This design was run with modified .lib files in place of the original ASAP7 PDK's. Gate delays, capacitances and power were changed (see the excerpt below), so these are not the results of the original ASAP7. The PDK's .lef, .gds and wire RC files are unchanged.

==> src/rtl/dma_rf_pkg.sv <==
// Shared constants for the DMA channel register file.
// Register offsets, global-region base and 2-bit mode/width encodings.
package dma_rf_pkg;

    localparam logic [2:0] REG_SRC      = 3'd0;
    localparam logic [2:0] REG_DST      = 3'd1;
    localparam logic [2:0] REG_SRC_TYPE = 3'd2;
    localparam logic [2:0] REG_DST_TYPE = 3'd3;
    localparam logic [2:0] REG_SRC_W    = 3'd4;
    localparam logic [2:0] REG_DST_W    = 3'd5;
    localparam logic [2:0] REG_TOTAL    = 3'd6;
    localparam logic [2:0] REG_CTRL     = 3'd7;

    localparam int CTRL_SW_START = 0;
    localparam int CTRL_HW_EN    = 1;

    localparam logic [8:0] GLB_BASE = 9'h100;

    localparam logic [1:0] GLB_INT_STATUS = 2'd0;
    localparam logic [1:0] GLB_INT_MASK   = 2'd1;
    localparam logic [1:0] GLB_BUSY       = 2'd2;

    typedef enum logic [1:0] {
        ADDR_INCR  = 2'd0,
        ADDR_DECR  = 2'd1,
        ADDR_FIXED = 2'd2,
        ADDR_RSVD  = 2'd3
    } addr_type_e;

    typedef enum logic [1:0] {
        WIDTH_8  = 2'd0,
        WIDTH_16 = 2'd1,
        WIDTH_32 = 2'd2,
        WIDTH_64 = 2'd3
    } data_width_e;

endpackage

==> src/rtl/dma_rf_channel.sv <==
// One DMA channel: config registers, busy flag and start pulse.
// Error output exists only when DMA_RF_ERR_EN is defined.
module dma_rf_channel
    import dma_rf_pkg::*;
#(
    parameter int DATA_WIDTH = 32
) (
    input  logic                  clk,
    input  logic                  rst,
    input  logic                  i_wr_en,
    input  logic [2:0]            i_reg,
    input  logic [DATA_WIDTH-1:0] i_data,
    input  logic                  i_hw_trig,
    input  logic                  i_ch_done,
    output logic                  o_start,
    output logic                  o_busy,
    output logic [DATA_WIDTH-1:0] o_src_addr,
    output logic [DATA_WIDTH-1:0] o_dst_addr,
    output logic [DATA_WIDTH-1:0] o_total,
    output logic [1:0]            o_src_type,
    output logic [1:0]            o_dst_type,
    output logic [1:0]            o_src_width,
    output logic [1:0]            o_dst_width,
    output logic [DATA_WIDTH-1:0] o_rd_word
`ifdef DMA_RF_ERR_EN
    ,
    output logic                  o_err
`endif
);

    logic [DATA_WIDTH-1:0] r_src;
    logic [DATA_WIDTH-1:0] r_dst;
    logic [DATA_WIDTH-1:0] r_total;
    addr_type_e            r_src_type;
    addr_type_e            r_dst_type;
    data_width_e           r_src_w;
    data_width_e           r_dst_w;
    logic                  r_hw_en;
    logic                  r_busy;
    logic                  r_start;

    logic w_cfg_wr;
    logic w_ctrl_wr;
    logic w_start_req;
    logic w_launch;

    assign w_cfg_wr    = i_wr_en & ~r_busy & (i_reg != REG_CTRL);
    assign w_ctrl_wr   = i_wr_en & (i_reg == REG_CTRL);
    assign w_start_req = (w_ctrl_wr & i_data[CTRL_SW_START])
                       | (r_hw_en & i_hw_trig);
    assign w_launch    = w_start_req & ~r_busy;

    always_ff @(posedge clk or negedge rst) begin
        if (!rst) begin
            r_src      <= '0;
            r_dst      <= '0;
            r_total    <= '0;
            r_src_type <= ADDR_INCR;
            r_dst_type <= ADDR_INCR;
            r_src_w    <= WIDTH_8;
            r_dst_w    <= WIDTH_8;
            r_hw_en    <= 1'b0;
            r_busy     <= 1'b0;
            r_start    <= 1'b0;
        end else begin
            r_start <= w_launch;
            // A launch only happens when idle, so it never races a done.
            if (w_launch)
                r_busy <= 1'b1;
            else if (i_ch_done)
                r_busy <= 1'b0;
            if (w_ctrl_wr)
                r_hw_en <= i_data[CTRL_HW_EN];
            if (w_cfg_wr) begin
                case (i_reg)
                    REG_SRC:      r_src      <= i_data;
                    REG_DST:      r_dst      <= i_data;
                    REG_SRC_TYPE: r_src_type <= addr_type_e'(i_data[1:0]);
                    REG_DST_TYPE: r_dst_type <= addr_type_e'(i_data[1:0]);
                    REG_SRC_W:    r_src_w    <= data_width_e'(i_data[1:0]);
                    REG_DST_W:    r_dst_w    <= data_width_e'(i_data[1:0]);
                    REG_TOTAL:    r_total    <= i_data;
                    default:      ;
                endcase
            end
        end
    end

    always_comb begin
        o_rd_word = '0;
        case (i_reg)
            REG_SRC:      o_rd_word = r_src;
            REG_DST:      o_rd_word = r_dst;
            REG_SRC_TYPE: o_rd_word = DATA_WIDTH'(r_src_type);
            REG_DST_TYPE: o_rd_word = DATA_WIDTH'(r_dst_type);
            REG_SRC_W:    o_rd_word = DATA_WIDTH'(r_src_w);
            REG_DST_W:    o_rd_word = DATA_WIDTH'(r_dst_w);
            REG_TOTAL:    o_rd_word = r_total;
            REG_CTRL:     o_rd_word = DATA_WIDTH'({r_hw_en, 1'b0});
            default:      o_rd_word = '0;
        endcase
    end

`ifdef DMA_RF_ERR_EN
    assign o_err = r_busy & ((i_wr_en & (i_reg != REG_CTRL)) | w_start_req);
`endif

    assign o_start     = r_start;
    assign o_busy      = r_busy;
    assign o_src_addr  = r_src;
    assign o_dst_addr  = r_dst;
    assign o_total     = r_total;
    assign o_src_type  = r_src_type;
    assign o_dst_type  = r_dst_type;
    assign o_src_width = r_src_w;
    assign o_dst_width = r_dst_w;

endmodule

==> src/rtl/dma_ch_reg_file.sv <==
// DMA register file: per-channel config plus interrupt status/mask/busy.
// Optional error pulse output enabled by defining DMA_RF_ERR_EN.
module dma_ch_reg_file
    import dma_rf_pkg::*;
#(
    parameter int DATA_WIDTH = 32,
    parameter int ADDR_WIDTH = 32,
    parameter int NUM_CH     = 4
) (
    input  logic                         clk,
    input  logic                         rst,
    input  logic                         i_valid,
    input  logic                         i_rd0_wr1,
    input  logic [ADDR_WIDTH-1:0]        i_addr,
    input  logic [DATA_WIDTH-1:0]        i_data,
    output logic                         o_ready,
    output logic [DATA_WIDTH-1:0]        o_rd_data,
    output logic                         o_rd_valid,
    input  logic [NUM_CH-1:0]            i_hw_trig,
    input  logic [NUM_CH-1:0]            i_ch_done,
    output logic [NUM_CH-1:0]            o_start,
    output logic [NUM_CH-1:0]            o_busy,
    output logic [NUM_CH*DATA_WIDTH-1:0] o_src_addr,
    output logic [NUM_CH*DATA_WIDTH-1:0] o_dst_addr,
    output logic [NUM_CH*DATA_WIDTH-1:0] o_total,
    output logic [NUM_CH*2-1:0]          o_src_type,
    output logic [NUM_CH*2-1:0]          o_dst_type,
    output logic [NUM_CH*2-1:0]          o_src_width,
    output logic [NUM_CH*2-1:0]          o_dst_width,
    output logic                         o_irq,
    output logic                         o_err
);

    localparam logic [4:0] CH_LIMIT = 5'(NUM_CH);

    logic                  w_hi_zero;
    logic                  w_ch_hit;
    logic                  w_glb_hit;
    logic                  w_wr;
    logic                  w_rd;
    logic [4:0]            w_ch_idx;
    logic [2:0]            w_reg;
    logic                  w_status_wr;
    logic                  w_mask_wr;
    logic [NUM_CH-1:0]     w_ch_wr;
    logic [NUM_CH-1:0]     w_w1c;
    logic [DATA_WIDTH-1:0] w_ch_rd [NUM_CH];
    logic [DATA_WIDTH-1:0] w_rd_word;

    logic [NUM_CH-1:0]     r_status;
    logic [NUM_CH-1:0]     r_mask;
    logic                  r_irq;
    logic [DATA_WIDTH-1:0] r_rd_data;
    logic                  r_rd_valid;

    // Any address bit above bit 8 set means the access is unmapped.
    assign w_hi_zero = (i_addr >> 9) == '0;
    assign w_ch_idx  = i_addr[7:3];
    assign w_reg     = i_addr[2:0];
    assign w_ch_hit  = w_hi_zero & ~i_addr[8] & (w_ch_idx < CH_LIMIT);
    assign w_glb_hit = w_hi_zero
                     & (i_addr[8:2] == GLB_BASE[8:2])
                     & (i_addr[1:0] != 2'd3);

    assign w_wr = i_valid & i_rd0_wr1;
    assign w_rd = i_valid & ~i_rd0_wr1;

    assign w_status_wr = w_wr & w_glb_hit & (i_addr[1:0] == GLB_INT_STATUS);
    assign w_mask_wr   = w_wr & w_glb_hit & (i_addr[1:0] == GLB_INT_MASK);
    assign w_w1c       = w_status_wr ? i_data[NUM_CH-1:0] : '0;

`ifdef DMA_RF_ERR_EN
    logic [NUM_CH-1:0] w_ch_err;
`endif

    for (genvar g = 0; g < NUM_CH; g++) begin : g_ch
        assign w_ch_wr[g] = w_wr & w_ch_hit & (w_ch_idx == 5'(g));

        dma_rf_channel #(
            .DATA_WIDTH (DATA_WIDTH)
        ) u_ch (
            .clk         (clk),
            .rst         (rst),
            .i_wr_en     (w_ch_wr[g]),
            .i_reg       (w_reg),
            .i_data      (i_data),
            .i_hw_trig   (i_hw_trig[g]),
            .i_ch_done   (i_ch_done[g]),
            .o_start     (o_start[g]),
            .o_busy      (o_busy[g]),
            .o_src_addr  (o_src_addr[g*DATA_WIDTH +: DATA_WIDTH]),
            .o_dst_addr  (o_dst_addr[g*DATA_WIDTH +: DATA_WIDTH]),
            .o_total     (o_total[g*DATA_WIDTH +: DATA_WIDTH]),
            .o_src_type  (o_src_type[2*g +: 2]),
            .o_dst_type  (o_dst_type[2*g +: 2]),
            .o_src_width (o_src_width[2*g +: 2]),
            .o_dst_width (o_dst_width[2*g +: 2]),
            .o_rd_word   (w_ch_rd[g])
`ifdef DMA_RF_ERR_EN
            ,
            .o_err       (w_ch_err[g])
`endif
        );
    end

    always_comb begin
        w_rd_word = '0;
        if (w_ch_hit) begin
            for (int i = 0; i < NUM_CH; i++) begin
                if (w_ch_idx == 5'(i))
                    w_rd_word = w_ch_rd[i];
            end
        end else if (w_glb_hit) begin
            case (i_addr[1:0])
                GLB_INT_STATUS: w_rd_word = DATA_WIDTH'(r_status);
                GLB_INT_MASK:   w_rd_word = DATA_WIDTH'(r_mask);
                GLB_BUSY:       w_rd_word = DATA_WIDTH'(o_busy);
                default:        w_rd_word = '0;
            endcase
        end
    end

    always_ff @(posedge clk or negedge rst) begin
        if (!rst) begin
            r_status   <= '0;
            r_mask     <= '0;
            r_irq      <= 1'b0;
            r_rd_data  <= '0;
            r_rd_valid <= 1'b0;
        end else begin
            // Done events win over a same-cycle write-1-to-clear.
            r_status   <= (r_status & ~w_w1c) | i_ch_done;
            if (w_mask_wr)
                r_mask <= i_data[NUM_CH-1:0];
            r_irq      <= |(r_status & r_mask);
            r_rd_valid <= w_rd;
            r_rd_data  <= w_rd ? w_rd_word : '0;
        end
    end

`ifdef DMA_RF_ERR_EN
    logic w_unmapped;
    logic r_err;

    assign w_unmapped = i_valid & ~(w_ch_hit | (w_glb_hit
                      & ~(i_rd0_wr1 & (i_addr[1:0] == GLB_BUSY))));

    always_ff @(posedge clk or negedge rst) begin
        if (!rst)
            r_err <= 1'b0;
        else
            r_err <= w_unmapped | (|w_ch_err);
    end

    assign o_err = r_err;
`else
    assign o_err = 1'b0;
`endif

    assign o_ready    = 1'b1;
    assign o_rd_data  = r_rd_data;
    assign o_rd_valid = r_rd_valid;
    assign o_irq      = r_irq;

endmodule

==> config.mk <==
export PLATFORM = asap7
export DESIGN_NAME = dma_ch_reg_file
export DESIGN_NICKNAME = d
export VERILOG_FILES = /design/src/rtl/dma_rf_pkg.sv /design/src/rtl/dma_rf_channel.sv /design/src/rtl/dma_ch_reg_file.sv
export SDC_FILE = /design/constraint.sdc
export NUM_CORES = 1
export LEC_CHECK = 0
export ABC_AREA = 1
export BC_NLDM_LIB_FILES = /design/modified/asap7sc7p5t_AO_RVT_FF_nldm_211120.lib /design/modified/asap7sc7p5t_INVBUF_RVT_FF_nldm_220122.lib /design/modified/asap7sc7p5t_OA_RVT_FF_nldm_211120.lib /design/modified/asap7sc7p5t_SIMPLE_RVT_FF_nldm_211120.lib /design/modified/asap7sc7p5t_SEQ_RVT_FF_nldm_220123.lib
export CORE_MARGIN = 1
export CORE_UTILIZATION = 56
export CORNER = BC
export CTS_CLUSTER_DIAMETER = 50
export CTS_CLUSTER_SIZE = 24
export DETAILED_ROUTE_END_ITERATION = 8
export DONT_BUFFER_PORTS = 1
export PLACE_DENSITY = 0.74
export SKIP_CTS_REPAIR_TIMING = 1
export SKIP_LAST_GASP = 1
export SYNTH_ARGS = -nofsm -noshare
export SYNTH_HDL_FRONTEND = slang
export SYNTH_SLANG_ARGS = --single-unit
==> constraint.sdc <==
# times in ps, capacitances in fF
create_clock -name clk -period 230 [get_ports clk]
set_input_delay 11.5 -clock clk [delete_from_list [all_inputs] [get_ports clk]]
set_output_delay 11.5 -clock clk [all_outputs]
set_load 5 [all_outputs]
==> asap7_excerpts/config.mk <==
# From asap7/config.mk (excerpt)
# The design's config.mk overrides what is set with ?=.
export DONT_USE_CELLS          = *x1p*_ASAP7* *xp*_ASAP7*
export DONT_USE_CELLS          += SDF* ICG*
export MIN_ROUTING_LAYER       ?= M2
export MIN_CLK_ROUTING_LAYER   ?= M4
export MAX_ROUTING_LAYER       ?= M7
==> asap7_excerpts/tech.lef <==
# From asap7/lef/asap7_tech_1x_201209.lef (excerpt)
LAYER M2
  TYPE ROUTING ;
  DIRECTION HORIZONTAL ;
  WIDTH 0.018 ;
  PITCH 0.045 0.036 ;
END M2
LAYER M3
  TYPE ROUTING ;
  DIRECTION VERTICAL ;
  PITCH 0.036 ;
  WIDTH 0.018 ;
END M3
LAYER M4
  TYPE ROUTING ;
  DIRECTION HORIZONTAL ;
  PITCH 0.048 ;
  WIDTH 0.024 ;
END M4
LAYER M5
  TYPE ROUTING ;
  DIRECTION VERTICAL ;
  PITCH 0.048 ;
  WIDTH 0.024 ;
END M5
LAYER M6
  TYPE ROUTING ;
  DIRECTION HORIZONTAL ;
  PITCH 0.064 ;
  WIDTH 0.032 ;
END M6
LAYER M7
  TYPE ROUTING ;
  DIRECTION VERTICAL ;
  PITCH 0.064 ;
  WIDTH 0.032 ;
  TYPE ROUTING ;
  DIRECTION VERTICAL ;
END M7
# From asap7/lef/asap7sc7p5t_28_R_1x_220121a.lef (excerpt)
SITE asap7sc7p5t
  CLASS CORE ;
  SIZE 0.054 BY 0.270 ;
END asap7sc7p5t
==> asap7_excerpts/setRC.tcl <==
# From asap7/setRC.tcl (excerpt)
# kohm/um and fF/um, for estimates until the routed wires are extracted.
set_layer_rc -layer M2 -resistance 4.62311E-02 -capacitance 1.84542E-01
set_layer_rc -layer M3 -resistance 3.63251E-02 -capacitance 1.53955E-01
set_layer_rc -layer M4 -resistance 2.03083E-02 -capacitance 1.89434E-01
set_layer_rc -layer M5 -resistance 1.93005E-02 -capacitance 1.71593E-01
set_layer_rc -layer M6 -resistance 1.18619E-02 -capacitance 1.76146E-01
set_layer_rc -layer M7 -resistance 1.25311E-02 -capacitance 1.47030E-01
set_wire_rc -signal -resistance 3.23151E-02 -capacitance 1.73323E-01
set_wire_rc -clock -resistance 5.13971E-02 -capacitance 1.44549E-01
==> asap7_excerpts/modified/cells.lib <==
/* modified .lib: these are not the original PDK's values */
/* An excerpt, not the whole library; the values are the modified ones that the flow read. It holds,
   for a selection of cell families, the type with the most total area after synthesis. Some cells
   of the worst setup path after synthesis are included. Some of that path's arcs have their delay
   table, with only the index points near the path's slews and loads. The other tables are samples,
   cut to their first index points. Units and nominal conditions, the same in each file, are given
   once. Other cells, attributes and tables are omitted. */
/* /design/modified/asap7sc7p5t_AO_RVT_FF_nldm_211120.lib (modified) */
library (asap7sc7p5t_AO_RVT_FF_nldm_211120) {
  delay_model : table_lookup;
  capacitive_load_unit (1,ff);
  leakage_power_unit : "1pW";
  time_unit : "1ps";
  voltage_unit : "1V";
  input_threshold_pct_fall : 50;
  input_threshold_pct_rise : 50;
  nom_voltage : 0.77;
  output_threshold_pct_fall : 50;
  output_threshold_pct_rise : 50;
  slew_lower_threshold_pct_fall : 10;
  slew_lower_threshold_pct_rise : 10;
  slew_upper_threshold_pct_fall : 90;
  slew_upper_threshold_pct_rise : 90;
  lu_table_template (delay_template_7x7_x1) {
    variable_1 : input_net_transition;
    variable_2 : total_output_net_capacitance;
  }
  cell (AOI22x1_ASAP7_75t_R) {
    area : 0.1458;
    leakage_power () {
      value : 160.741;
    }
    pin (Y) {
      direction : output;
      function : "(!A1 * !B1) + (!A1 * !B2) + (!A2 * !B1) + (!A2 * !B2)";
      timing () {
        related_pin : "A1";
        timing_sense : negative_unate;
        timing_type : combinational;
        cell_rise (delay_template_7x7_x1) {
          index_1 ("5, 10, 20");
          index_2 ("0.72, 1.44");
          values ( \
            "7.86386, 9.53348", \
            "9.20946, 10.871", \
            "11.6513, 13.5891" \
          );
        }
      }
    }
    pin (A1) {
      direction : input;
      capacitance : 1.07902;
    }
    pin (A2) {
      direction : input;
      capacitance : 1.20146;
    }
    pin (B1) {
      direction : input;
      capacitance : 0.992871;
    }
    pin (B2) {
      direction : input;
      capacitance : 1.1237;
    }
  }
}
/* /design/modified/asap7sc7p5t_INVBUF_RVT_FF_nldm_220122.lib (modified) */
library (asap7sc7p5t_INVBUF_RVT_FF_nldm_211120) {
  lu_table_template (delay_template_7x7_x1) {
    variable_1 : input_net_transition;
    variable_2 : total_output_net_capacitance;
  }
  power_lut_template (power_template_7x7_x1) {
    variable_1 : input_transition_time;
    variable_2 : total_output_net_capacitance;
  }
  cell (BUFx2_ASAP7_75t_R) {
    area : 0.0729;
    leakage_power () {
      value : 73.9318;
    }
    pin (Y) {
      direction : output;
      function : "A";
    }
    pin (A) {
      direction : input;
      capacitance : 0.600124;
    }
  }
  cell (BUFx6f_ASAP7_75t_R) {
    area : 0.1458;
    pin (Y) {
      direction : output;
      function : "A";
      timing () {
        related_pin : "A";
        timing_sense : positive_unate;
        timing_type : combinational;
        cell_rise (delay_template_7x7_x1) {
          index_1 ("10, 20, 40");
          index_2 ("2.88, 5.76, 11.52");
          values ( \
            "10.4593, 11.8451, 14.233", \
            "12.5381, 13.9401, 16.3383", \
            "15.3862, 16.8274, 19.2857" \
          );
        }
      }
    }
    pin (A) {
      direction : input;
      capacitance : 1.38649;
    }
  }
  cell (INVx1_ASAP7_75t_R) {
    area : 0.04374;
    leakage_power () {
      value : 28.0499;
    }
    pin (Y) {
      direction : output;
      function : "!A";
      internal_power () {
        related_pin : "A";
        rise_power (power_template_7x7_x1) {
          index_1 ("5, 10");
          index_2 ("0.72, 1.44, 2.88");
          values ( \
            "0.17797, 0.183293, 0.18766", \
            "0.171355, 0.174558, 0.1778" \
          );
        }
      }
    }
    pin (A) {
      direction : input;
      capacitance : 0.622182;
    }
  }
  cell (INVx2_ASAP7_75t_R) {
    area : 0.05832;
    pin (Y) {
      direction : output;
      function : "!A";
      timing () {
        related_pin : "A";
        timing_sense : negative_unate;
        timing_type : combinational;
        cell_rise (delay_template_7x7_x1) {
          index_1 ("5, 10, 20, 40");
          index_2 ("1.44, 2.88, 5.76");
          values ( \
            "6.06504, 8.47555, 13.2725", \
            "7.78404, 10.5763, 15.2897", \
            "10.2411, 13.966, 19.6402", \
            "13.6127, 18.5394, 26.2385" \
          );
        }
      }
    }
    pin (A) {
      direction : input;
      capacitance : 1.20161;
    }
  }
}
/* /design/modified/asap7sc7p5t_OA_RVT_FF_nldm_211120.lib (modified) */
library (asap7sc7p5t_OA_RVT_FF_nldm_211120) {
  lu_table_template (delay_template_7x7_x1) {
    variable_1 : input_net_transition;
    variable_2 : total_output_net_capacitance;
  }
  power_lut_template (power_template_7x7_x1) {
    variable_1 : input_transition_time;
    variable_2 : total_output_net_capacitance;
  }
  cell (OAI21x1_ASAP7_75t_R) {
    area : 0.11664;
    leakage_power () {
      value : 91.5746;
    }
    pin (Y) {
      direction : output;
      function : "(!A1 * !A2) + (!B)";
      timing () {
        related_pin : "A2";
        timing_sense : negative_unate;
        timing_type : combinational;
        cell_rise (delay_template_7x7_x1) {
          index_1 ("5, 10");
          index_2 ("0.72, 1.44");
          values ( \
            "6.78402, 8.45536", \
            "7.82928, 9.52433" \
          );
        }
      }
      internal_power () {
        related_pin : "B";
        when : "(!A1 * A2)";
        rise_power (power_template_7x7_x1) {
          index_1 ("5, 10, 20");
          index_2 ("0.72, 1.44");
          values ( \
            "0.470748, 0.47985", \
            "0.459842, 0.465335", \
            "0.459972, 0.464141" \
          );
        }
      }
    }
    pin (A1) {
      direction : input;
      capacitance : 0.867447;
    }
    pin (A2) {
      direction : input;
      capacitance : 0.755244;
    }
    pin (B) {
      direction : input;
      capacitance : 0.965223;
    }
  }
}
/* /design/modified/asap7sc7p5t_SIMPLE_RVT_FF_nldm_211120.lib (modified) */
library (asap7sc7p5t_SIMPLE_RVT_FF_nldm_250407) {
  lu_table_template (delay_template_7x7) {
    variable_1 : input_net_transition;
    variable_2 : total_output_net_capacitance;
  }
  cell (AND3x1_ASAP7_75t_R) {
    area : 0.08748;
    cell_leakage_power : 104.461;
    leakage_power () {
      value : 104.461;
    }
    pin (Y) {
      direction : output;
      function : "(A * B * C)";
    }
    pin (A) {
      direction : input;
      capacitance : 0.614123;
    }
    pin (B) {
      direction : input;
      capacitance : 0.5757;
    }
    pin (C) {
      direction : input;
      capacitance : 0.606692;
    }
  }
  cell (AND4x1_ASAP7_75t_R) {
    area : 0.10206;
    pin (Y) {
      direction : output;
      function : "(A * B * C * D)";
      timing () {
        related_pin : "A";
        timing_sense : positive_unate;
        timing_type : combinational;
        cell_rise (delay_template_7x7) {
          index_1 ("5, 10");
          index_2 ("0.72, 1.44");
          values ( \
            "16.7502, 19.2892", \
            "17.7689, 20.3068" \
          );
        }
      }
    }
    pin (A) {
      direction : input;
      capacitance : 0.618135;
    }
    pin (B) {
      direction : input;
      capacitance : 0.577027;
    }
    pin (C) {
      direction : input;
      capacitance : 0.575384;
    }
    pin (D) {
      direction : input;
      capacitance : 0.592253;
    }
  }
  cell (NAND2x1_ASAP7_75t_R) {
    area : 0.08748;
    cell_leakage_power : 121.218;
    leakage_power () {
      value : 121.218;
    }
    pin (Y) {
      direction : output;
      function : "(!A) + (!B)";
    }
    pin (A) {
      direction : input;
      capacitance : 0.981872;
    }
    pin (B) {
      direction : input;
      capacitance : 0.9833;
    }
  }
  cell (NAND2x2_ASAP7_75t_R) {
    area : 0.1458;
    pin (Y) {
      direction : output;
      function : "(!A) + (!B)";
      timing () {
        related_pin : "B";
        timing_sense : negative_unate;
        timing_type : combinational;
        cell_fall (delay_template_7x7) {
          index_1 ("10, 20");
          index_2 ("1.44, 2.88, 5.76");
          values ( \
            "7.79425, 10.0709, 13.8052", \
            "9.42656, 12.4326, 17.2004" \
          );
        }
      }
    }
    pin (A) {
      direction : input;
      capacitance : 1.91017;
    }
    pin (B) {
      direction : input;
      capacitance : 2.0218;
    }
  }
  cell (NOR2x1_ASAP7_75t_R) {
    area : 0.08748;
    cell_leakage_power : 53.6713;
    leakage_power () {
      value : 53.6713;
    }
    pin (Y) {
      direction : output;
      function : "(!A * !B)";
      timing () {
        related_pin : "A";
        timing_sense : negative_unate;
        timing_type : combinational;
        cell_rise (delay_template_7x7) {
          index_1 ("5, 10, 20");
          index_2 ("0.72, 1.44, 2.88");
          values ( \
            "7.00172, 8.95111, 12.7639", \
            "8.25938, 10.271, 14.1028", \
            "9.87965, 12.278, 16.5358" \
          );
        }
      }
    }
    pin (A) {
      direction : input;
      capacitance : 0.893341;
    }
    pin (B) {
      direction : input;
      capacitance : 0.905436;
    }
  }
  cell (OR4x1_ASAP7_75t_R) {
    area : 0.10206;
    cell_leakage_power : 88.0942;
    leakage_power () {
      value : 88.0942;
    }
    pin (Y) {
      direction : output;
      function : "(A) + (B) + (C) + (D)";
      timing () {
        related_pin : "D";
        timing_sense : positive_unate;
        timing_type : combinational;
        cell_fall (delay_template_7x7) {
          index_1 ("5, 10, 20");
          index_2 ("0.72, 1.44, 2.88");
          values ( \
            "21.9106, 24.3854, 28.4334", \
            "22.5943, 25.0673, 29.111", \
            "23.8896, 26.3694, 30.413" \
          );
        }
      }
    }
    pin (A) {
      direction : input;
      capacitance : 0.551821;
    }
    pin (B) {
      direction : input;
      capacitance : 0.515462;
    }
    pin (C) {
      direction : input;
      capacitance : 0.514361;
    }
    pin (D) {
      direction : input;
      capacitance : 0.529572;
    }
  }
  cell (TIEHIx1_ASAP7_75t_R) {
    area : 0.04374;
    cell_leakage_power : 0.934034;
    leakage_power () {
      value : 0.934034;
    }
    pin (H) {
      direction : output;
      function : "1";
    }
  }
}
/* /design/modified/asap7sc7p5t_SEQ_RVT_FF_nldm_220123.lib (modified) */
library (asap7sc7p5t_SEQ_RVT_FF_nldm_220123) {
  lu_table_template (delay_template_7x7) {
    variable_1 : input_net_transition;
    variable_2 : total_output_net_capacitance;
  }
  power_lut_template (passive_power_template_7x1) {
    variable_1 : input_transition_time;
  }
  cell (DFFASRHQNx1_ASAP7_75t_R) {
    area : 0.37908;
    leakage_power () {
      value : 234.525;
    }
    pin (QN) {
      direction : output;
      function : "IQN";
      timing () {
        related_pin : "CLK";
        timing_sense : non_unate;
        timing_type : rising_edge;
        cell_rise (delay_template_7x7) {
          index_1 ("5, 10, 20");
          index_2 ("0.72, 1.44");
          values ( \
            "29.1857, 31.9759", \
            "30.3826, 33.1808", \
            "32.5218, 35.3203" \
          );
        }
      }
    }
    pin (CLK) {
      direction : input;
      capacitance : 0.49812;
      internal_power () {
        when : "(!D * !RESETN * !SETN * !QN)";
        rise_power (passive_power_template_7x1) {
          index_1 ("5, 10");
          values ( \
            "0.54858, 0.540642" \
          );
        }
      }
    }
    pin (D) {
      direction : input;
      capacitance : 0.617195;
    }
    pin (RESETN) {
      direction : input;
      capacitance : 0.79488;
    }
    pin (SETN) {
      direction : input;
      capacitance : 1.15282;
    }
    ff (IQN,IQNN) {
      clear : "!SETN";
      clocked_on : "CLK";
      next_state : "!D";
      preset : "!RESETN";
    }
  }
}
The following results are with the modified .lib, not the original.
-- After elaboration in Yosys (flattened, before gate mapping)
Cells that the tools add are included.
- magnitude comparators: 1
- eq/ne operators: 15
- muxes and demuxes: 21
- bitwise gates (word level): 52
- reductions and logical operators: 37
- operators by type and width (cell ; number):
    $pmux W32 S8 ; 4
    $mux W32 ; 6
    $reduce_and A2 Y1 ; 28
    $and A1 B1 Y1 ; 38
    $logic_not A32 Y1 ; 1
    $eq A3 B3 Y1 const B ; 4
    $pmux W4 S3 ; 1
    $eq A5 B2 Y1 const B ; 2
    $and A4 B4 Y4 ; 2
    $mux W1 ; 8
    $mux W4 ; 2
    $reduce_bool A2 Y1 ; 4
    $eq A7 B7 Y1 const B ; 1
    $eq A3 B2 Y1 const B ; 2
    $not A1 Y1 ; 6
    $eq A5 B1 Y1 const B ; 1
    $logic_not A5 Y1 ; 1
    $lt A5 B3 Y1 const B ; 1
    $not A4 Y4 ; 1
    $or A1 B1 Y1 ; 4
    $or A4 B4 Y4 ; 1
    $reduce_or A4 Y1 ; 1
    $eq A3 B1 Y1 const B ; 1
    $logic_not A3 Y1 ; 1
    other kinds (5) ; 5
- bits in registers: 470
- output and inout port bits: 460
- word-level logic and storage cells: 171

-- Longest topological paths before layout
- word-level depth: 10
- depth in mapped cells: 10
- gate-level depth less buffers: 8

-- Cells and area by module
A second synthesis with hierarchy kept.
- cell total of the unflattened synthesis: 2638
- area total of the unflattened synthesis: 366.687 µm²
- modules (own cells, without submodules) (module ; times used ; cells each ; area an instance (µm²) ; seq. area each (µm²)):
    dma_rf_channel ; 4 ; 575 ; 80.248 ; 40.562
    dma_ch_reg_file ; 1 ; 338 ; 45.694 ; 15.921

-- Worst setup path before layout
Ideal clock, no wire load.
- path kind: input to register
- start point: input i_addr[8]
- end point: register g_ch[0].u_ch.r_dst[2]
- setup time: 11.9 ps
- arrival: 153.3 ps
- required time: 218.1 ps
- path slack: 64.7 ps
- stages: 9
- path buffers: 3
- cell sequence: OR4x1 INVx2 AND4x2 BUFx6f AND4x1 BUFx6f NAND2x2 BUFx6f OAI21x1
- word-level cells in the longest chain between the ends: 8
- ends and longest elaborated chain (what ; line ; text):
    from (decl) ; dma_ch_reg_file.sv:14 ; input logic [ADDR_WIDTH-1:0] i_addr,
    $not A1 Y1 ; dma_ch_reg_file.sv:60 ; assign w_ch_hit = w_hi_zero & ~i_addr[8] & (w_ch_idx < CH_LIMIT);
    $and A1 B1 Y1 (2 in series) ; dma_ch_reg_file.sv:60 ;
    $and A1 B1 Y1 (2 in series) ; dma_ch_reg_file.sv:77 ; assign w_ch_wr[g] = w_wr & w_ch_hit & (w_ch_idx == 5'(g));
    $and A1 B1 Y1 (2 in series) ; dma_rf_channel.sv:47 ; assign w_cfg_wr = i_wr_en & ~r_busy & (i_reg != REG_CTRL);
    $reduce_and A2 Y1 (no line) ; -- ;
    to (signal assigned) ; dma_rf_channel.sv:77 ; REG_DST: r_dst <= i_data;
    to (decl) ; dma_rf_channel.sv:32 ; logic [DATA_WIDTH-1:0] r_dst;
Every way passes these cells.
A chain may end at the register's enable or synchronous reset.

-- Worst setup path in the final report
- start point: register g_ch[1].u_ch.r_busy
- end point: register g_ch[1].u_ch.r_src[16]
- word-level cells in the longest chain between the ends: 4
- ends and longest elaborated chain (what ; line ; text):
    from (decl) ; dma_rf_channel.sv:39 ; logic r_busy;
    from (signal assigned) ; dma_rf_channel.sv:63 ; r_busy <= 1'b0;
    from (signal assigned) ; dma_rf_channel.sv:69 ; r_busy <= 1'b1;
    from (signal assigned) ; dma_rf_channel.sv:71 ; r_busy <= 1'b0;
    $not A1 Y1 ; dma_rf_channel.sv:47 ;
    $and A1 B1 Y1 (2 in series) ; dma_rf_channel.sv:47 ;
    $reduce_and A2 Y1 (no line) ; -- ;
    to (signal assigned) ; dma_rf_channel.sv:76 ; REG_SRC: r_src <= i_data;
    to (decl) ; dma_rf_channel.sv:31 ; logic [DATA_WIDTH-1:0] r_src;
Every way passes these cells.

-- The excerpt's cells in the synthesized netlist
- instances and area (cell type ; number ; area of all instances (µm²)):
    DFFASRHQNx1 ; 470 ; 178.168
    OAI21x1 ; 856 ; 99.844
    INVx1 ; 527 ; 23.051
    AOI22x1 ; 125 ; 18.225
    NAND2x1 ; 178 ; 15.571
    BUFx2 ; 178 ; 12.976
    BUFx6f ; 30 ; 4.374
    AND3x1 ; 43 ; 3.762
    NOR2x1 ; 33 ; 2.887
    AND4x1 ; 20 ; 2.041
    NAND2x2 ; 12 ; 1.750
    OR4x1 ; 9 ; 0.919
    INVx2 ; 3 ; 0.175
    TIEHIx1 ; 1 ; 0.044
    types not in the excerpt (19) ; 243 ; 24.305
    total ; 2728 ; 388.090

-- Slew, load and delay along the worst setup path after synthesis
Ideal clock, no wire load.
- path kind: input to register
- input arrival: 11.5 ps
- arc by arc (cell type ; timing arc ; edges ; input slew (ps) ; output load (fF) ; arc delay (ps)):
    OR4x1 ; D to Y ; fall to fall ; 0.0 ; 1.73 ; 24.5
    INVx2 ; A to Y ; fall to rise ; 13.0 ; 1.18 ; 8.0
    AND4x2 ; B to Y ; rise to rise ; 9.0 ; 2.62 ; 25.1
    BUFx6f ; A to Y ; rise to rise ; 13.8 ; 6.75 ; 13.1
    AND4x1 ; A to Y ; rise to rise ; 8.4 ; 1.39 ; 19.8
    BUFx6f ; A to Y ; rise to rise ; 12.7 ; 9.98 ; 14.2
    NAND2x2 ; B to Y ; rise to fall ; 11.0 ; 5.66 ; 14.0
    BUFx6f ; A to Y ; fall to fall ; 22.3 ; 7.55 ; 16.0
    OAI21x1 ; A2 to Y ; fall to rise ; 8.4 ; 0.62 ; 7.3
- arrival: 153.3 ps
- required time: 218.1 ps
- path slack: 64.7 ps

The following results are with the modified .lib, not the original.
==> metrics <==
worst ir drop on vdd 11.1 mV; Initial DRC Count ~520; Vias/cell roughly 8.4; maximum clock frequency 5.18 GHz; DRC viols 0; Seq cells post-synth 470; Hold Fails Final Rpt 0; pin count of the biggest net entering global routing 162; largest cells by area after synthesis DFFASRHQNx1, OAI21x1, INVx1; clock slew at reported path FFs about 16 ps; HP Start i_data[29]; worst-case clock buffer depth 3; syn_area_per_cell 0.142 µm²; core area slightly below 700 µm²; Post-Synthesis Cells around 2700; Distinct cells, synth 33; Final Setup Violations 0; Die Ht 28.3 µm; Worst Path Required 280 ps; synthesized area 388 µm²; most frequent cell after synthesis OAI21x1; Period Utilization, post-route 83.9%; pre-CTS setup slack 19.0 ps; pwr/cell area around 13000 nW/µm²; sequential area share after synthesis between 40% and 50%; global route hottest layer M2; r2r startpoint g_ch[1].u_ch.o_busy; final instance area approximately 430 µm²; Yosys top cell by area DFFASRHQNx1; via count between 20000 and 30000; Total Wirelength 11.4 mm; clk sink count 470; Yosys top cell area share between 40 and 50%; Final Skew roughly 7.1 ps; fraction of registers with async set/reset 100%; antenna-violating nets left 0; Root Buffer BUFx8; DRT Pass-1 Iters 4; crit path time final 193 ps; Layout area overhead 10.6%; unrepaired setup endpoints after global routing false; Skew-Pair Late Insertion Delay between 60 and 70 ps; DIE AREA between 800 and 900 µm²; DR WL/cell approximately 3.2 µm; I/O pins about 540; Ys Warns 1; gpl congestion 0.627; startpoint types register; hold_ws between 0.1 and 0.15 ps; placement-stage cell area 407 µm²; Worst EP arrival around 240 ps; M2 Track Usage GR 34.4%; total CTS buffers 23; CTS H-Tree Depth 1; Overflow after GRT 0; slew margin rel. around 2.4%; Worst setup EP type register; setup TNS 0 ps; max-slew violation count 0; worst-path fanout max 55; worst setup margin around 37 ps; global-route usage over all layers between 15 and 20%; outcome finished, final reports clean; vias in the first global route 24300; global-route wire length before repair 15.9 mm; ANT cells 0; Starting Density between 50 and 60%; Synth Flop Type DFFASRHQNx1; Final Power 5.62 mW; synth cell count leaders OAI21x1, INVx1, DFFASRHQNx1; Worst Max-Slew Pin Slew around 310 ps; Setup crit start g_ch[1].u_ch.o_busy; Tightest Hold Check Type primary input to register; Pleak between 200 and 250 nW; Die X about 28 µm; DP Wirelength around 8 mm; NumNets Final around 3400; M4 GRT Util just over 8%; GRT M3 Usage approximately 33%; # rows 97; Max-Cap Viols 0; IO buf count 0; kind of critical path register to register; CTS tree done; share of cells above drive strength 1 a little under an eighth
## worst max-delay path: stages (launching register included)
cell         delay (ps)
DFFASRHQNx1          38
INVx1                14
OR4x2                34
BUFx6f               19
OAI21x1              24
OAI21x1               9
## stage by stage
step | instances | utilization (%)
detailed placement | 3306 | 59.1
global route | 3528 | 62.3
floorplan | 3198 | -
finish | 3528 | 62.3
global placement | 3306 | 59.1
CTS | 3331 | 60.2
## area by class of cell
class / count / area (µm²)
fillers: 3538 / 260
repair buffers: 307 / 26.4
well taps: 243 / 7.09
clock inverters: 2 / 0.642
inverters: 530 / 23.3
clock buffers: 23 / 6.94
multi-input cells: 1481 / 166
tie cells: 472 / 20.6
flip-flops and latches: 470 / 178
## placed cells by master (no fill, tap or decap), drive strengths merged
cell / netlist / layout
BUF: 245 / 330
DFFASRHQN: 470 / 470
OA211: 1 / 1
OAI21: 856 / 856
NOR2: 33 / 33
OR4: 9 / 9
AND4: 21 / 21
TIELO: 1 / 1
NOR3: 1 / 1
OAI22: 1 / 1
OA21: 8 / 8
NAND2: 190 / 190
AOI21: 41 / 41
AO21: 117 / 117
AOI211: 3 / 3
AO32: 4 / 4
AOI221: 1 / 1
AO22: 3 / 3
OA22: 1 / 1
OR3: 1 / 1
CKINVDC: 0 / 2
AO221: 6 / 6
AND2: 15 / 15
TIEHI: 1 / 471
OR2: 1 / 1
AOI22: 125 / 125
AND3: 43 / 43
INV: 530 / 530
## state kept, by name, indices dropped and copies added, names as in the netlist
signal,cells
o_rd_data,32
g_ch.u_ch.o_dst_type,8
g_ch.u_ch.r_hw_en,4
r_mask,4
g_ch.u_ch.o_src_addr,128
g_ch.u_ch.o_src_width,8
g_ch.u_ch.o_busy,4
g_ch.u_ch.o_dst_addr,128
g_ch.u_ch.o_start,4
g_ch.u_ch.o_total,128
o_irq,1
o_rd_valid,1
g_ch.u_ch.o_src_type,8
r_status,4
g_ch.u_ch.o_dst_width,8
## cells by family (layout without fill, tap and decap cells)
kind of cell	after synthesis	in the layout	synth area share [%]
simple gates	314	314	7.39
compound gates	1167	1167	35.2
buf+inv	775	862	11.4
other cells	2	472	0.0225
flops	470	470	45.9
## worst paths after layout
check                                               to  slack, ps  cells past startpoint
min                        g_ch[2].u_ch.o_src_addr[29]        0.1                      3
max in group asynchronous  g_ch[0].u_ch.o_src_width[1]        134                      4
max reg2reg                g_ch[1].u_ch.o_src_addr[16]         37                      5
max                        g_ch[1].u_ch.o_src_addr[16]         37                      5
min in group asynchronous  g_ch[1].u_ch.o_dst_addr[19]          1                      4
min reg2reg                       g_ch[3].u_ch.r_hw_en         34                      1
## report_power, final
part	internal, mW	leakage (nW)	total (mW)	switching (mW)
sequential	2.78	57.8	2.78	0.00400
combinational	0.152	178	0.542	0.390
clock	1.25	6.17	2.30	1.05
## metal layers
| layer | wire length (µm) | vias up |
|---|---|---|
| M5 | 550 | 14 |
| M3 | 5520 | 3104 |
| M6 | 5 | 8 |
| M4 | 2190 | 510 |
| M1 | - | 9475 |
| M2 | 3160 | 16400 |
| M7 | 18 | - |
No activity file was read; power rests on OpenSTA's default activity.
